### src/rtl/udp_rx_pkg.sv
// udp_rx_pkg: shared types and constants for the UDP receive path.
//   state_e       - receive FSM states (header parse, payload forward, discard)
//   OFS_*         - byte offsets into the combined 20-byte IPv4 + 8-byte UDP header
//   HDR_LEN/LAST  - header length and index of its final byte
//   ones_add16    - 16-bit ones-complement add (end-around carry)
package udp_rx_pkg;

  typedef enum logic [1:0] {
    HDR     = 2'd0,
    PAYLOAD = 2'd1,
    DROP    = 2'd2
  } state_e;

  localparam logic [4:0] OFS_VER      = 5'd0;
  localparam logic [4:0] OFS_FRAG     = 5'd6;
  localparam logic [4:0] OFS_PROTO    = 5'd9;
  localparam logic [4:0] OFS_SRC_IP   = 5'd12;
  localparam logic [4:0] OFS_DST_IP   = 5'd16;
  localparam logic [4:0] OFS_IP_END   = 5'd19;
  localparam logic [4:0] OFS_SRC_PORT = 5'd20;
  localparam logic [4:0] OFS_DST_PORT = 5'd22;
  localparam logic [4:0] OFS_UDP_LEN  = 5'd24;
  localparam logic [4:0] HDR_LEN      = 5'd28;
  localparam logic [4:0] HDR_LAST     = HDR_LEN - 5'd1;

  localparam logic [7:0]  IPV4_VER_IHL = 8'h45;
  localparam logic [7:0]  IPPROTO_UDP  = 8'd17;
  localparam logic [15:0] UDP_HDR_LEN  = 16'd8;

  // Ones-complement add: the carry out of bit 15 is folded back into bit 0.
  // A single fold is enough because 16'hFFFF + 16'hFFFF folds to 16'hFFFF.
  function automatic logic [15:0] ones_add16(input logic [15:0] a, input logic [15:0] b);
    logic [16:0] s;
    s = {1'b0, a} + {1'b0, b};
    return s[15:0] + {15'd0, s[16]};
  endfunction

endpackage

### src/rtl/udp_rx_csum16_acc.sv
// csum16_acc: ones-complement 16-bit checksum accumulator fed one byte at a time.
// Byte pairs are assembled with the first (even) byte as the MSB.
//   clk, reset    - clock, synchronous active-high reset
//   clr_i         - restart the sum and the byte-pair phase (wins over byte_valid_i)
//   byte_valid_i  - byte_i is consumed this cycle
//   byte_i        - input byte
//   sum_o         - running sum including any word completed by this cycle's byte
module csum16_acc
  import udp_rx_pkg::*;
(
  input  logic        clk,
  input  logic        reset,
  input  logic        clr_i,
  input  logic        byte_valid_i,
  input  logic [7:0]  byte_i,
  output logic [15:0] sum_o
);

  logic [15:0] sum_q, sum_d;
  logic [7:0]  msb_q, msb_d;
  logic        odd_q, odd_d;

  // odd_q set means an MSB is parked in msb_q waiting for its LSB partner.
  always_comb begin
    sum_d = sum_q;
    msb_d = msb_q;
    odd_d = odd_q;
    if (clr_i) begin
      sum_d = 16'd0;
      msb_d = 8'd0;
      odd_d = 1'b0;
    end else if (byte_valid_i) begin
      if (!odd_q) begin
        msb_d = byte_i;
        odd_d = 1'b1;
      end else begin
        sum_d = ones_add16(sum_q, {msb_q, byte_i});
        odd_d = 1'b0;
      end
    end
  end

  // Exposing the next value lets the caller judge the sum on the same
  // transfer that delivers the final byte.
  assign sum_o = sum_d;

  always_ff @(posedge clk) begin
    if (reset) begin
      sum_q <= 16'd0;
      msb_q <= 8'd0;
      odd_q <= 1'b0;
    end else begin
      sum_q <= sum_d;
      msb_q <= msb_d;
      odd_q <= odd_d;
    end
  end

endmodule

### src/rtl/udp_rx.sv
// udp_rx: strips and validates a fixed IPv4 (no options) + UDP header from the
// MAC payload byte stream and forwards only the UDP payload of datagrams sent
// to LOCAL_IP (or broadcast) : LOCAL_PORT.
//   clk, reset            - 125 MHz clock, synchronous active-high reset
//   ready_in/valid_in     - MAC-side handshake; data_in byte, eof_in marks frame end
//   ready_out/valid_out   - application handshake; data_out byte, eof_out on last
//   src_ip, src_port      - source of the most recently accepted datagram
//   payload_len           - UDP length minus the 8-byte UDP header
//   frame_drop            - one-cycle pulse when a complete header is rejected
//   trunc_err             - one-cycle pulse when the frame ends before payload_len
module udp_rx
  import udp_rx_pkg::*;
#(
  parameter logic [31:0] LOCAL_IP   = 32'hC0A8010A,
  parameter logic [15:0] LOCAL_PORT = 16'd5000
) (
  input  logic        clk,
  input  logic        reset,
  output logic        ready_in,
  input  logic        valid_in,
  input  logic [7:0]  data_in,
  input  logic        eof_in,
  input  logic        ready_out,
  output logic        valid_out,
  output logic [7:0]  data_out,
  output logic        eof_out,
  output logic [31:0] src_ip,
  output logic [15:0] src_port,
  output logic [15:0] payload_len,
  output logic        frame_drop,
  output logic        trunc_err
);

  state_e      state_q;
  logic [4:0]  idx_q;
  logic        pass_q;
  logic [31:0] src_ip_sh_q;
  logic [15:0] src_port_sh_q;
  logic [31:0] dst_ip_q;
  logic [15:0] dst_port_q;
  logic [15:0] udp_len_q;
  logic [15:0] rem_q;

  logic        valid_q;
  logic [7:0]  data_q;
  logic        eof_q;
  logic [31:0] src_ip_q;
  logic [15:0] src_port_q;
  logic [15:0] payload_len_q;
  logic        frame_drop_q;
  logic        trunc_err_q;

  logic        in_acc;
  logic        hdr_acc;
  logic        byte_ok_d;
  logic        pass_d;
  logic        hdr_ok_d;
  logic        csum_clr;
  logic        csum_byte;
  logic [15:0] csum_sum;

  // In PAYLOAD a new byte may only enter when the output register is empty
  // or being drained this cycle; the other states never stall the MAC.
  always_comb begin
    ready_in = 1'b1;
    if (state_q == PAYLOAD) ready_in = ~valid_q | ready_out;
  end

  assign in_acc  = valid_in & ready_in;
  assign hdr_acc = in_acc & (state_q == HDR);

  // The checksum restarts whenever we are not parsing a header, and on an
  // aborted header so the next frame starts clean.
  assign csum_clr  = (state_q != HDR) | (hdr_acc & eof_in);
  assign csum_byte = hdr_acc & (idx_q <= OFS_IP_END);

  csum16_acc u_csum (
    .clk          (clk),
    .reset        (reset),
    .clr_i        (csum_clr),
    .byte_valid_i (csum_byte),
    .byte_i       (data_in),
    .sum_o        (csum_sum)
  );

  // Per-byte header checks folded into the sticky pass flag, plus the final
  // address/port/length decision taken when the last header byte arrives.
  always_comb begin
    byte_ok_d = 1'b1;
    if (idx_q == OFS_VER && data_in != IPV4_VER_IHL) byte_ok_d = 1'b0;
    if (idx_q == OFS_FRAG && (data_in & 8'h3F) != 8'h00) byte_ok_d = 1'b0;
    if (idx_q == OFS_FRAG + 5'd1 && data_in != 8'h00) byte_ok_d = 1'b0;
    if (idx_q == OFS_PROTO && data_in != IPPROTO_UDP) byte_ok_d = 1'b0;
    if (idx_q == OFS_IP_END && csum_sum != 16'hFFFF) byte_ok_d = 1'b0;
    pass_d   = pass_q & byte_ok_d;
    hdr_ok_d = pass_d
             & ((dst_ip_q == LOCAL_IP) | (dst_ip_q == 32'hFFFF_FFFF))
             & (dst_port_q == LOCAL_PORT)
             & (udp_len_q >= 16'd9);
  end

  // Receive FSM with all outputs registered. Multi-byte header fields are
  // shifted in MSB first; the source fields go to shadow registers so the
  // visible src_ip/src_port only change when a datagram is accepted.
  always_ff @(posedge clk) begin
    if (reset) begin
      state_q       <= HDR;
      idx_q         <= 5'd0;
      pass_q        <= 1'b1;
      src_ip_sh_q   <= 32'd0;
      src_port_sh_q <= 16'd0;
      dst_ip_q      <= 32'd0;
      dst_port_q    <= 16'd0;
      udp_len_q     <= 16'd0;
      rem_q         <= 16'd0;
      valid_q       <= 1'b0;
      data_q        <= 8'd0;
      eof_q         <= 1'b0;
      src_ip_q      <= 32'd0;
      src_port_q    <= 16'd0;
      payload_len_q <= 16'd0;
      frame_drop_q  <= 1'b0;
      trunc_err_q   <= 1'b0;
    end else begin
      frame_drop_q <= 1'b0;
      trunc_err_q  <= 1'b0;
      if (valid_q && ready_out) valid_q <= 1'b0;

      unique case (state_q)
        HDR: begin
          if (hdr_acc) begin
            if (idx_q >= OFS_SRC_IP && idx_q < OFS_DST_IP)
              src_ip_sh_q <= {src_ip_sh_q[23:0], data_in};
            if (idx_q >= OFS_DST_IP && idx_q < OFS_SRC_PORT)
              dst_ip_q <= {dst_ip_q[23:0], data_in};
            if (idx_q >= OFS_SRC_PORT && idx_q < OFS_DST_PORT)
              src_port_sh_q <= {src_port_sh_q[7:0], data_in};
            if (idx_q >= OFS_DST_PORT && idx_q < OFS_UDP_LEN)
              dst_port_q <= {dst_port_q[7:0], data_in};
            if (idx_q >= OFS_UDP_LEN && idx_q < OFS_UDP_LEN + 5'd2)
              udp_len_q <= {udp_len_q[7:0], data_in};

            if (eof_in) begin
              // Runt frame: silently forget it.
              idx_q  <= 5'd0;
              pass_q <= 1'b1;
            end else if (idx_q == HDR_LAST) begin
              idx_q  <= 5'd0;
              pass_q <= 1'b1;
              if (hdr_ok_d) begin
                state_q       <= PAYLOAD;
                rem_q         <= udp_len_q - UDP_HDR_LEN;
                payload_len_q <= udp_len_q - UDP_HDR_LEN;
                src_ip_q      <= src_ip_sh_q;
                src_port_q    <= src_port_sh_q;
              end else begin
                state_q      <= DROP;
                frame_drop_q <= 1'b1;
              end
            end else begin
              idx_q  <= idx_q + 5'd1;
              pass_q <= pass_d;
            end
          end
        end

        PAYLOAD: begin
          if (in_acc) begin
            data_q  <= data_in;
            valid_q <= 1'b1;
            eof_q   <= (rem_q == 16'd1) | eof_in;
            rem_q   <= rem_q - 16'd1;
            if (rem_q == 16'd1) begin
              // Anything after the last payload byte is Ethernet padding.
              state_q <= eof_in ? HDR : DROP;
              idx_q   <= 5'd0;
            end else if (eof_in) begin
              trunc_err_q <= 1'b1;
              state_q     <= HDR;
              idx_q       <= 5'd0;
            end
          end
        end

        DROP: begin
          if (in_acc && eof_in) begin
            state_q <= HDR;
            idx_q   <= 5'd0;
          end
        end

        default: begin
          state_q <= HDR;
          idx_q   <= 5'd0;
        end
      endcase
    end
  end

  assign valid_out   = valid_q;
  assign data_out    = data_q;
  assign eof_out     = eof_q;
  assign src_ip      = src_ip_q;
  assign src_port    = src_port_q;
  assign payload_len = payload_len_q;
  assign frame_drop  = frame_drop_q;
  assign trunc_err   = trunc_err_q;

endmodule

### config.mk
export PLATFORM = asap7
export DESIGN_NAME = udp_rx
export DESIGN_NICKNAME = d
export VERILOG_FILES = /design/src/rtl/udp_rx_pkg.sv /design/src/rtl/udp_rx_csum16_acc.sv /design/src/rtl/udp_rx.sv
export SDC_FILE = /design/constraint.sdc
export NUM_CORES = 1
export LEC_CHECK = 0
export BUFFER_PORTS_ARGS = -buffer_cell BUFx4_ASAP7_75t_R
export CORE_MARGIN = 1.5
export CORE_UTILIZATION = 60
export CORNER = BC
export DETAILED_ROUTE_END_ITERATION = 12
export PLACE_DENSITY_LB_ADDON = 0.2
export SYNTH_ARGS = -nofsm -noshare
export SYNTH_HDL_FRONTEND = slang
export SYNTH_HIERARCHICAL = 1
export SYNTH_MINIMUM_KEEP_SIZE = 0
export SYNTH_SLANG_ARGS = --single-unit
### constraint.sdc
# times in ps, capacitances in fF
create_clock -name clk -period 580 [get_ports clk]
set_clock_uncertainty 10 [all_clocks]
set_input_delay 58 -clock clk [delete_from_list [all_inputs] [get_ports clk]]
set_output_delay 58 -clock clk [all_outputs]
set_load 5 [all_outputs]
==> out/qor.txt, run 1 <==
status -> completed
synth unique cells -> 43
commonest non-fill, non-tap cell in the layout -> DFFHQNx1
CTS tree -> built
total negative slack -> 0 ps
worst hold endpoint -> u_csum/sum_q[9]
crit-path cells -> INVx1, AND2x2, FAx1, NOR2x1, AO221x1, AO32x1, XOR2x2, OA31x2, OA211x2, AND5x1, OR4x1, OA211x2, AND4x1, AND5x1, AOI21x1, OR3x2, OR4x2, BUFx6f, OR2x2, AOI21x1
Die Area -> 422.1 um2
final wirelength -> 3.598 mm
Gate Count Post-Synth -> 1460
DRT iter0 DRCs -> 507
R2R Path End -> payload_len[8]
Peak VDD IR -> 2.451 mV
setup violators final -> 0
antenna-violating nets left -> 0
R2R cell count -> 20
postcts setup bufs -> 0
Routed wire per std cell -> 2.183 um
Initial Util -> 0.6110
dpl hpwl -> 2.495 mm
via count -> 12960
syn nets -> 1474
Core Region -> 302.3 um2
final worst path period share -> 0.9550
Buf/Inv on CP -> 2
RSZ-0062 raised after global routing -> no
Max stage delay on crit path -> 45 ps
Reg-to-Reg Start -> u_csum/sum_q[0]
share of cells above drive strength 1 -> 0.3829
largest net degree at the start of global routing -> 92
max-slew violations -> 0
actual slew at the worst max-slew pin -> 249.1 ps
Req. time, crit path -> 629 ps
vias in the first global route -> 11290
CTS H-tree depth -> 1
power per cell area -> 6556 nW/um2
worst path arrival time -> 603 ps
Stages on worst setup path -> 20
top-area cell type share of the netlist area -> 0.3741
Hold Path Stages -> 2
synthesis warning total -> 33
FP Rows -> 64
most frequent cells in the layout -> DFFHQNx1, OA211x2, NAND2x1, INVx1, BUFx4
GR M4 Demand/Resource -> 0.01892
synth top area cells -> DFFHQNx1, OA211x2, NAND2x1, INVx1, AND2x2
CP max stage cell -> DFFHQNx1
final hold viol count -> 0
crit path max fanout -> 35
Mapped Area -> 184.7 um2
Design Power -> 1304 uW
Setup CP Type -> reg2reg
mean number of vias per cell -> 7.866
clk root buf -> BUFx4
chip width -> 20.55 um
post-synth top area cell -> DFFHQNx1
PortBufs -> 89
overall global routing resource usage -> 0.09862
Die Ht -> 20.55 um
M3 usage -> 0.1908
FMAX -> 1.805 GHz
Startpoint Class -> flip-flop
DRT Pass-1 Iters -> 6
Syn-to-layout area delta -> 7.640%
Pleak -> 0.1422 uW
CTS buffer count -> 28
Seq/Total Area, Yosys -> 0.3741
Hold Path Class -> in2reg
final core utilization -> 0.6576
Resize count post-CTS -> 0
max cap viols -> 0
Final #Nets -> 1513
Hold Startpoint -> reset
ys async rst share -> 0
Clock Tree Buf Depth -> 3
IO Pins -> 90
Sink Count -> 237
drc violations -> 0
Top delay family on crit path -> simple AND/OR/NAND/NOR gates
Synth Flop Type -> DFFHQNx1
max_slew headroom -> 0.2214
fin crit period -> 553.9 ps
n_diodes -> 0
first-pass GRT wire length -> 5.702 mm
CTS clock-pin slew for the worst setup and hold paths -> 12 ps
GRT overflow -> 0
gpl congestion -> 0.5732
M2 usage -> 0.2553
clock latency on the worst-skew pair -> 75 ps
register-to-register setup slack -> 26 ps
busiest metal layer after global routing -> M2
crit end category -> flip-flop
Synth Register Bits -> 237
post-synthesis area per instance -> 0.1265 um2
==> timing repair <==
action / in CTS / in global routing
hold buffers: 1 / 0
endpoints found under the hold margin: 1 / 0
endpoints found under the setup margin: 0 / 0
==> sequential cells by signal (all words and copies together), names as in the netlist, 16 cells and up <==
name           count
dst_ip_q          32
dst_port_q        16
payload_len       16
rem_q             16
src_ip            32
src_ip_sh_q       32
src_port          16
src_port_sh_q     16
u_csum/sum_q      16
udp_len_q         16
==> cell type report <==
cell class	count	area [um2]
clock buffer	49	7.888
clock inverter	2	0.1750
fill	1613	103.5
inverter	202	8.865
multi-input combinational	930	98.79
sequential	237	69.11
tap	128	3.732
timing repair buffer	100	10.26
==> worst reg2reg max path, stage delays in order, from the launching register on <==
cell and delay, ps:
DFFHQNx1 45, INVx1 11, AND2x2 18, FAx1 29, NOR2x1 12, AO221x1 29, AO32x1 28, XOR2x2 30
OA31x2 24, OA211x2 21, AND5x1 33, OR4x1 16, OA211x2 20, AND4x1 22, AND5x1 32, AOI21x1 13
OR3x2 32, OR4x2 41, BUFx6f 23, OR2x2 41, AOI21x1 8
==> layer usage <==
metal	part of all wire	routed length, um
M7	0	0
M6	0	0
M2	0.41	1490
M5	0.018	65
M3	0.47	1694
M4	0.097	348
==> through the flow <==
step / instances / hold slack [ps] / cell area [um2] / setup WS (ps)
after floorplan: 1460 / 34.92 / 184.7 / 66.40
after detailed placement: 1596 / 37.12 / 190.7 / 20.05
after CTS: 1648 / 4.464 / 198.8 / 34.62
after global placement: 1596 / 36.66 / 190.7 / 25.75
after global routing: 1648 / 3.644 / 198.8 / 14.86
final: 1648 / 5.853 / 198.8 / 26.12
==> cell usage after synthesis, types with 6 or more instances <==
| master | n |
|---|---|
| OA21x2 | 40 |
| AND3x1 | 38 |
| NOR3x1 | 6 |
| NAND2x1 | 206 |
| AO221x1 | 7 |
| OA211x2 | 207 |
| AOI21x1 | 24 |
| DFFHQNx1 | 237 |
| OR4x1 | 30 |
| INVx1 | 201 |
| OR5x1 | 11 |
| AO32x1 | 6 |
| BUFx6f | 7 |
| OR2x2 | 46 |
| XNOR2x2 | 32 |
| AO22x1 | 8 |
| BUFx2 | 76 |
| AND2x2 | 65 |
| XOR2x2 | 20 |
| OR3x1 | 40 |
| AO21x1 | 33 |
| NOR2x1 | 14 |
| OAI21x1 | 27 |
| AND4x1 | 32 |
| AND5x1 | 8 |
==> how the worst max path moves through the flow <==
stage / from / end / slack (ps)
final: u_csum/sum_q[0] / payload_len[8] / 26
after global routing: u_csum/sum_q[0] / payload_len[11] / 15
after CTS: u_csum/sum_q[0] / payload_len[8] / 35
after detailed placement: data_in[0] / payload_len[14] / 20
after global placement: data_in[0] / payload_len[7] / 26
after floorplan: data_in[0] / src_ip[25] / 66
==> cell families after synthesis <==
group                      synth area share
and+or+nand+nor                      0.2481
AOI/OAI and AO/OA                    0.2373
buffers and inverters               0.09117
DFF                                  0.3741
xor gates and xnor gates            0.04610
adders and majority gates          0.003236
==> power breakdown <==
part           switching (uW)  internal [uW]  total (uW)
clock                     230            348         578
sequential               6.54            622         629
combinational            55.3           41.3        96.7
total                     292           1010        1300
Note: power is estimated with default switching activity, not from simulation.
==> inputs of run 2 (changes only) <==
CORE_MARGIN = 1   (was 1.5)
==> run 2 against run 1 <==
- sequential share of layout area rose by 0.33 points
- critical endpoint unchanged
- critical path type unchanged
- hold slack improved by 2.5 ps
- first-iteration DRC count is 12% lower
- flip-flop and latch count unchanged
==> out/qor.txt, run 2 (synthesis gave the netlist of run 1 again) <==
vias in the first global route -> 11300
status -> completed
Sink Count -> 237
Clock Tree Buf Depth -> 3
actual slew at the worst max-slew pin -> 225.6 ps
Syn-to-layout area delta -> 6.623%
chip width -> 19.55 um
Initial Util -> 0.6110
max cap viols -> 0
overall global routing resource usage -> 0.1099
DRT iter0 DRCs -> 445
register-to-register setup slack -> 21 ps
Req. time, crit path -> 630 ps
postcts setup bufs -> 0
first-pass GRT wire length -> 5.640 mm
R2R Path End -> payload_len[8]
gpl congestion -> 0.6014
CP max stage cell -> DFFHQNx1
FP Rows -> 64
largest net degree at the start of global routing -> 73
Fill cells -> 1610
drc violations -> 0
crit-path cells -> INVx1, AND2x2, FAx1, NOR2x1, AO221x1, AO32x1, XOR2x2, OA31x2, OA211x2, AND5x1, OR4x1, OA211x2, AND4x1, AND5x1, AOI21x1, OR3x2, OR4x2, BUFx6f, OR2x2, AOI21x1
max_slew headroom -> 0.2948
final worst path period share -> 0.9635
dpl hpwl -> 2.450 mm
Worst setup endpoint -> payload_len[8]
CTS H-tree depth -> 1
n_diodes -> 0
clock latency on the worst-skew pair -> 75 ps
power per cell area -> 6096 nW/um2
via count -> 12920
Peak VDD IR -> 1.734 mV
Reg-to-Reg Start -> u_csum/sum_q[0]
Hold Slack -> 8.314 ps
max-slew violations -> 0
Routed wire per std cell -> 2.174 um
CTS buffer count -> 27
mean number of vias per cell -> 7.868
most frequent cells in the layout -> DFFHQNx1, OA211x2, NAND2x1, INVx1, BUFx4
IO Pins -> 90
Die Ht -> 19.55 um
Final #Nets -> 1513
worst path arrival time -> 608 ps
fin crit period -> 558.8 ps
final wirelength -> 3.570 mm
total negative slack -> 0 ps
crit path max fanout -> 47
commonest non-fill, non-tap cell in the layout -> DFFHQNx1
final core utilization -> 0.6514
RSZ-0062 raised after global routing -> no
PortBufs -> 89
Max stage delay on crit path -> 45 ps
DRT Pass-1 Iters -> 7
setup violators final -> 0
CTS tree -> built
CTS clock-pin slew for the worst setup and hold paths -> 13 ps
Top delay family on crit path -> simple AND/OR/NAND/NOR gates
Startpoint Class -> flip-flop
Stages on worst setup path -> 20
clk root buf -> BUFx4
Hold Path Class -> in2reg
GRT overflow -> 0
Die Area -> 382.0 um2
antenna-violating nets left -> 0
Setup CP Type -> reg2reg
final hold viol count -> 0
share of cells above drive strength 1 -> 0.3804
FMAX -> 1.790 GHz
Resize count post-CTS -> 0
Core Region -> 302.3 um2
Pleak -> 0.1403 uW
R2R cell count -> 20
crit path from -> u_csum/sum_q[0]
crit end category -> flip-flop
Buf/Inv on CP -> 2
## run 2: cell count changes in the layout (fill, tap and decap cells not counted)
cell | previous run | this run
BUFx12 | 4 | 1
BUFx24 | 2 | 0
BUFx3 | 6 | 9
BUFx4f | 7 | 6
BUFx6f | 4 | 2
BUFx8 | 25 | 24
INVx5 | 1 | 0
INVx6 | 0 | 1
## run 2: worst min path at each step
| stage | end | from | cells past startpoint |
|---|---|---|---|
| floorplan | pass_q | pass_q | 2 |
| global placement | rem_q[15] | rem_q[15] | 2 |
| detailed placement | pass_q | pass_q | 2 |
| CTS | u_csum/sum_q[13] | reset | 2 |
| global route | valid_out | ready_out | 4 |
| finish | u_csum/sum_q[13] | reset | 2 |
## run 2: what timing repair did
item	CTS	global route
hold endpoints to repair	1	0
hold buffers	1	0
setup endpoints to repair	0	0
## run 2: cell type report
cell class | count | area [um2] | area share
timing repair buffer | 101 | 10.24 | 0.05197
clock inverter | 2 | 0.1895 | 0.0009624
sequential | 237 | 69.11 | 0.3509
inverter | 202 | 8.865 | 0.04501
multi-input combinational | 930 | 98.79 | 0.5016
tap | 128 | 3.732 | 0.01895
clock buffer | 42 | 6.022 | 0.03057
## run 2: per-stage QoR
stage | worst slack (ps) | total power [uW] | cell area, um2 | std cells
finish | 21.20 | 1201 | 196.9 | 1642
global route | 8.994 | 1225 | 196.9 | 1642
CTS | 27.45 | 1202 | 196.9 | 1642
detailed placement | 11.65 | 744.2 | 190.7 | 1597
global placement | 17.96 | 743.6 | 190.7 | 1597
floorplan | 66.40 | 731.8 | 184.7 | 1460
## run 2: where the power goes
group,total (uW),internal [uW],switching (uW),leakage (uW)
logic,96.8,41.2,55.5,0.0961
clock network,475,256,219,0.00513
registers,629,622,6.60,0.0390
total,1200,919,281,0.140
## run 2: routing by layer
| metal | up-vias | global-route usage | wire length [um] |
|---|---|---|---|
| M1 | 5084 | - | - |
| M2 | 6988 | 0.2883 | 1459 |
| M3 | 754 | 0.2098 | 1666 |
| M4 | 94 | 0.01832 | 362 |
| M5 | 0 | 0.01902 | 81 |
| M6 | 0 | 0 | 0 |
| M7 | - | 0 | 0 |
## run 2: worst register-to-register path, stage by stage (launching register included)
cell and delay, ps:
DFFHQNx1 45, INVx1 12, AND2x2 19, FAx1 29, NOR2x1 12, AO221x1 29
AO32x1 28, XOR2x2 29, OA31x2 24, OA211x2 21, AND5x1 33, OR4x1 15
OA211x2 20, AND4x1 22, AND5x1 32, AOI21x1 13, OR3x2 32, OR4x2 39
BUFx6f 26, OR2x2 46, AOI21x1 8
==> inputs of run 3 (changes only) <==
ABC_AREA = 1   (was unset)
SKIP_CTS_REPAIR_TIMING = 1   (was unset)
==> run 3 against run 2 <==
- register-to-register slack improved by 40 ps
- final area increased by 12%
- critical endpoint is now src_ip[8]
- synthesized cell count increased by 18%
- first-iteration DRC count decreased by 46%
- clock power is 15% higher
- maximum frequency is 7.7% higher
- combinational power grew 18%
- total power rose by 7.5%
- die area grew 9.7%
- wire length increased by 1.9%
- clock-buffer cell count is 7 higher
- sequential power is essentially flat
==> out/qor.txt, run 3 <==
power per cell area -> 5863 nW/um2
Die Ht -> 20.47 um
final worst path period share -> 0.8946
FMAX -> 1.927 GHz
Synth Register Bits -> 237
synthesis warning total -> 33
setup violators final -> 0
actual slew at the worst max-slew pin -> 239.5 ps
CTS H-tree depth -> 1
chip width -> 20.47 um
Clock Tree Buf Depth -> 3
synth top area cells -> DFFHQNx1, NAND2x1, NOR2x1, OAI21x1, OA211x2
crit path max fanout -> 43
dpl hpwl -> 2.668 mm
CTS buffer count -> 28
R2R cell count -> 25
Design Power -> 1290 uW
clk root buf -> BUFx4
Core Region -> 338.1 um2
commonest non-fill, non-tap cell in the layout -> INVx1
RSZ-0062 raised after global routing -> no
count leader, synth -> INVx1
fin crit period -> 518.9 ps
status -> completed
worst path arrival time -> 580 ps
GRT overflow -> 0
Initial Util -> 0.6053
vias in the first global route -> 12250
crit end category -> flip-flop
Seq/Total Area, Yosys -> 0.3377
Gate Count Post-Synth -> 1723
DRT iter0 DRCs -> 241
DRT Pass-1 Iters -> 4
Peak VDD IR -> 2.412 mV
final wirelength -> 3.638 mm
register-to-register setup slack -> 61 ps
first-pass GRT wire length -> 5.909 mm
Sink Count -> 237
Synth Flop Type -> DFFHQNx1
Pleak -> 0.1476 uW
Hold Startpoint -> eof_in
R2R Path End -> src_ip[8]
share of cells above drive strength 1 -> 0.2526
Syn-to-layout area delta -> 7.545%
most frequent cells in the layout -> INVx1, NAND2x1, NOR2x1, DFFHQNx1, OAI21x1
syn nets -> 1737
ys async rst share -> 0
final std cells w/o fill -> 1929
max-slew violations -> 0
max_slew headroom -> 0.2515
FP Rows -> 68
mean number of vias per cell -> 6.825
via count -> 13170
drc violations -> 0
total negative slack -> 0 ps
CTS tree -> built
worst hold endpoint -> eof_out
final hold viol count -> 0
Die Area -> 418.9 um2
Placed Instances -> 1876
Routed wire per std cell -> 1.886 um
gpl congestion -> 0.5563
Reg-to-Reg Start -> u_csum/sum_q[0]
overall global routing resource usage -> 0.1064
n_diodes -> 0
Setup CP Type -> reg2reg
Startpoint Class -> flip-flop
Fill cells -> 1876
PortBufs -> 89
top-area cell type share of the netlist area -> 0.3377
CTS clock-pin slew for the worst setup and hold paths -> 12 ps
Mapped Area -> 204.6 um2
post-synth top area cell -> DFFHQNx1
max cap viols -> 0
post-synthesis area per instance -> 0.1188 um2
antenna-violating nets left -> 0
Hold Path Class -> in2reg
final core utilization -> 0.6510
IO Pins -> 90
Hold Path Stages -> 4
largest net degree at the start of global routing -> 66
Final #Nets -> 1787
Req. time, crit path -> 642 ps
Post-synth top cells -> INVx1, NAND2x1, NOR2x1
clock latency on the worst-skew pair -> 79 ps
synth unique cells -> 38
run 3: per-layer routing:
metal / routed length (um) / track usage / vias up
M2: 1456 / 0.2532 / 7093
M7: 0 / 0 / -
M5: 91 / 0.01840 / 0
M1: - / - / 5523
M3: 1827 / 0.2234 / 476
M4: 263 / 0.01954 / 74
M6: 0 / 0 / 0
run 3: area by class of cell:
type,instances,area (um2),area share
Clock inverter,1,0.3499,0.001590
Clock buffer,49,7.392,0.03359
Tap cell,136,3.966,0.01802
Timing Repair Buffer,105,10.96,0.04982
Inverter,290,12.92,0.05870
Sequential cell,237,69.11,0.3140
Multi-Input combinational cell,1111,115.4,0.5243
run 3: worst max-delay path: stages, from the launching register on:
cell and delay [ps]:
DFFHQNx1 47, NOR2x1 20, FAx1 34, NOR2x1 18, OAI21x1 19, OAI21x1 18
NAND2x2 15, AOI21x1 22, NAND2x2 18, NOR2x2 18, NAND2x2 19, NOR2x1 13
AOI21x1 15, NOR2x1 11, NAND2x1 10, NOR2x1 8, AND2x2 16, AOI21x1 12
INVx1 9, NAND2x1 14, NOR2x2 12, NAND2x2 12, NOR2x2 25, BUFx24 33
OAI21x1 21, NOR2x1 10
run 3: power breakdown:
group	total (uW)	switching [uW]	internal [uW]	leakage, uW
sequential	629	6.54	622	0.0390
combinational	114	70.9	42.8	0.102
clock	548	226	322	0.00639
total	1290	304	986	0.148
run 3: cell families (layout without fill, tap and decap cells):
group                      after synthesis  in the layout  synth area share
and+or+nand+nor                        666            666            0.3073
AOI/OAI and AO/OA                      395            395            0.2171
buffers and inverters                  375            445           0.09882
DFF                                    237            237            0.3377
xor gates and xnor gates                47             47           0.03683
adders and majority gates                3              3          0.002280
run 3: worst max path at each step:
stage	startpoint	end	slack (ps)	cells after the start
floorplan	data_in[0]	state_q[1]	110	25
global placement	data_in[0]	src_ip[0]	43	27
detailed placement	data_in[0]	src_ip[1]	36	27
CTS	u_csum/sum_q[1]	src_ip[21]	86	25
global route	u_csum/sum_q[1]	src_port[9]	47	25
finish	u_csum/sum_q[0]	src_ip[8]	61	25
run 3: through the flow:
stage	cell area [um2]	worst slack [ps]	hold slack, ps
2_1_floorplan	204.6	110.0	28.47
3_3_place_gp	212.1	43.05	30.19
3_5_place_dp	212.1	36.15	31.27
4_1_cts	219.9	85.58	-15.34
5_1_grt	220.1	46.64	0.8059
6_report	220.1	61.12	4.448
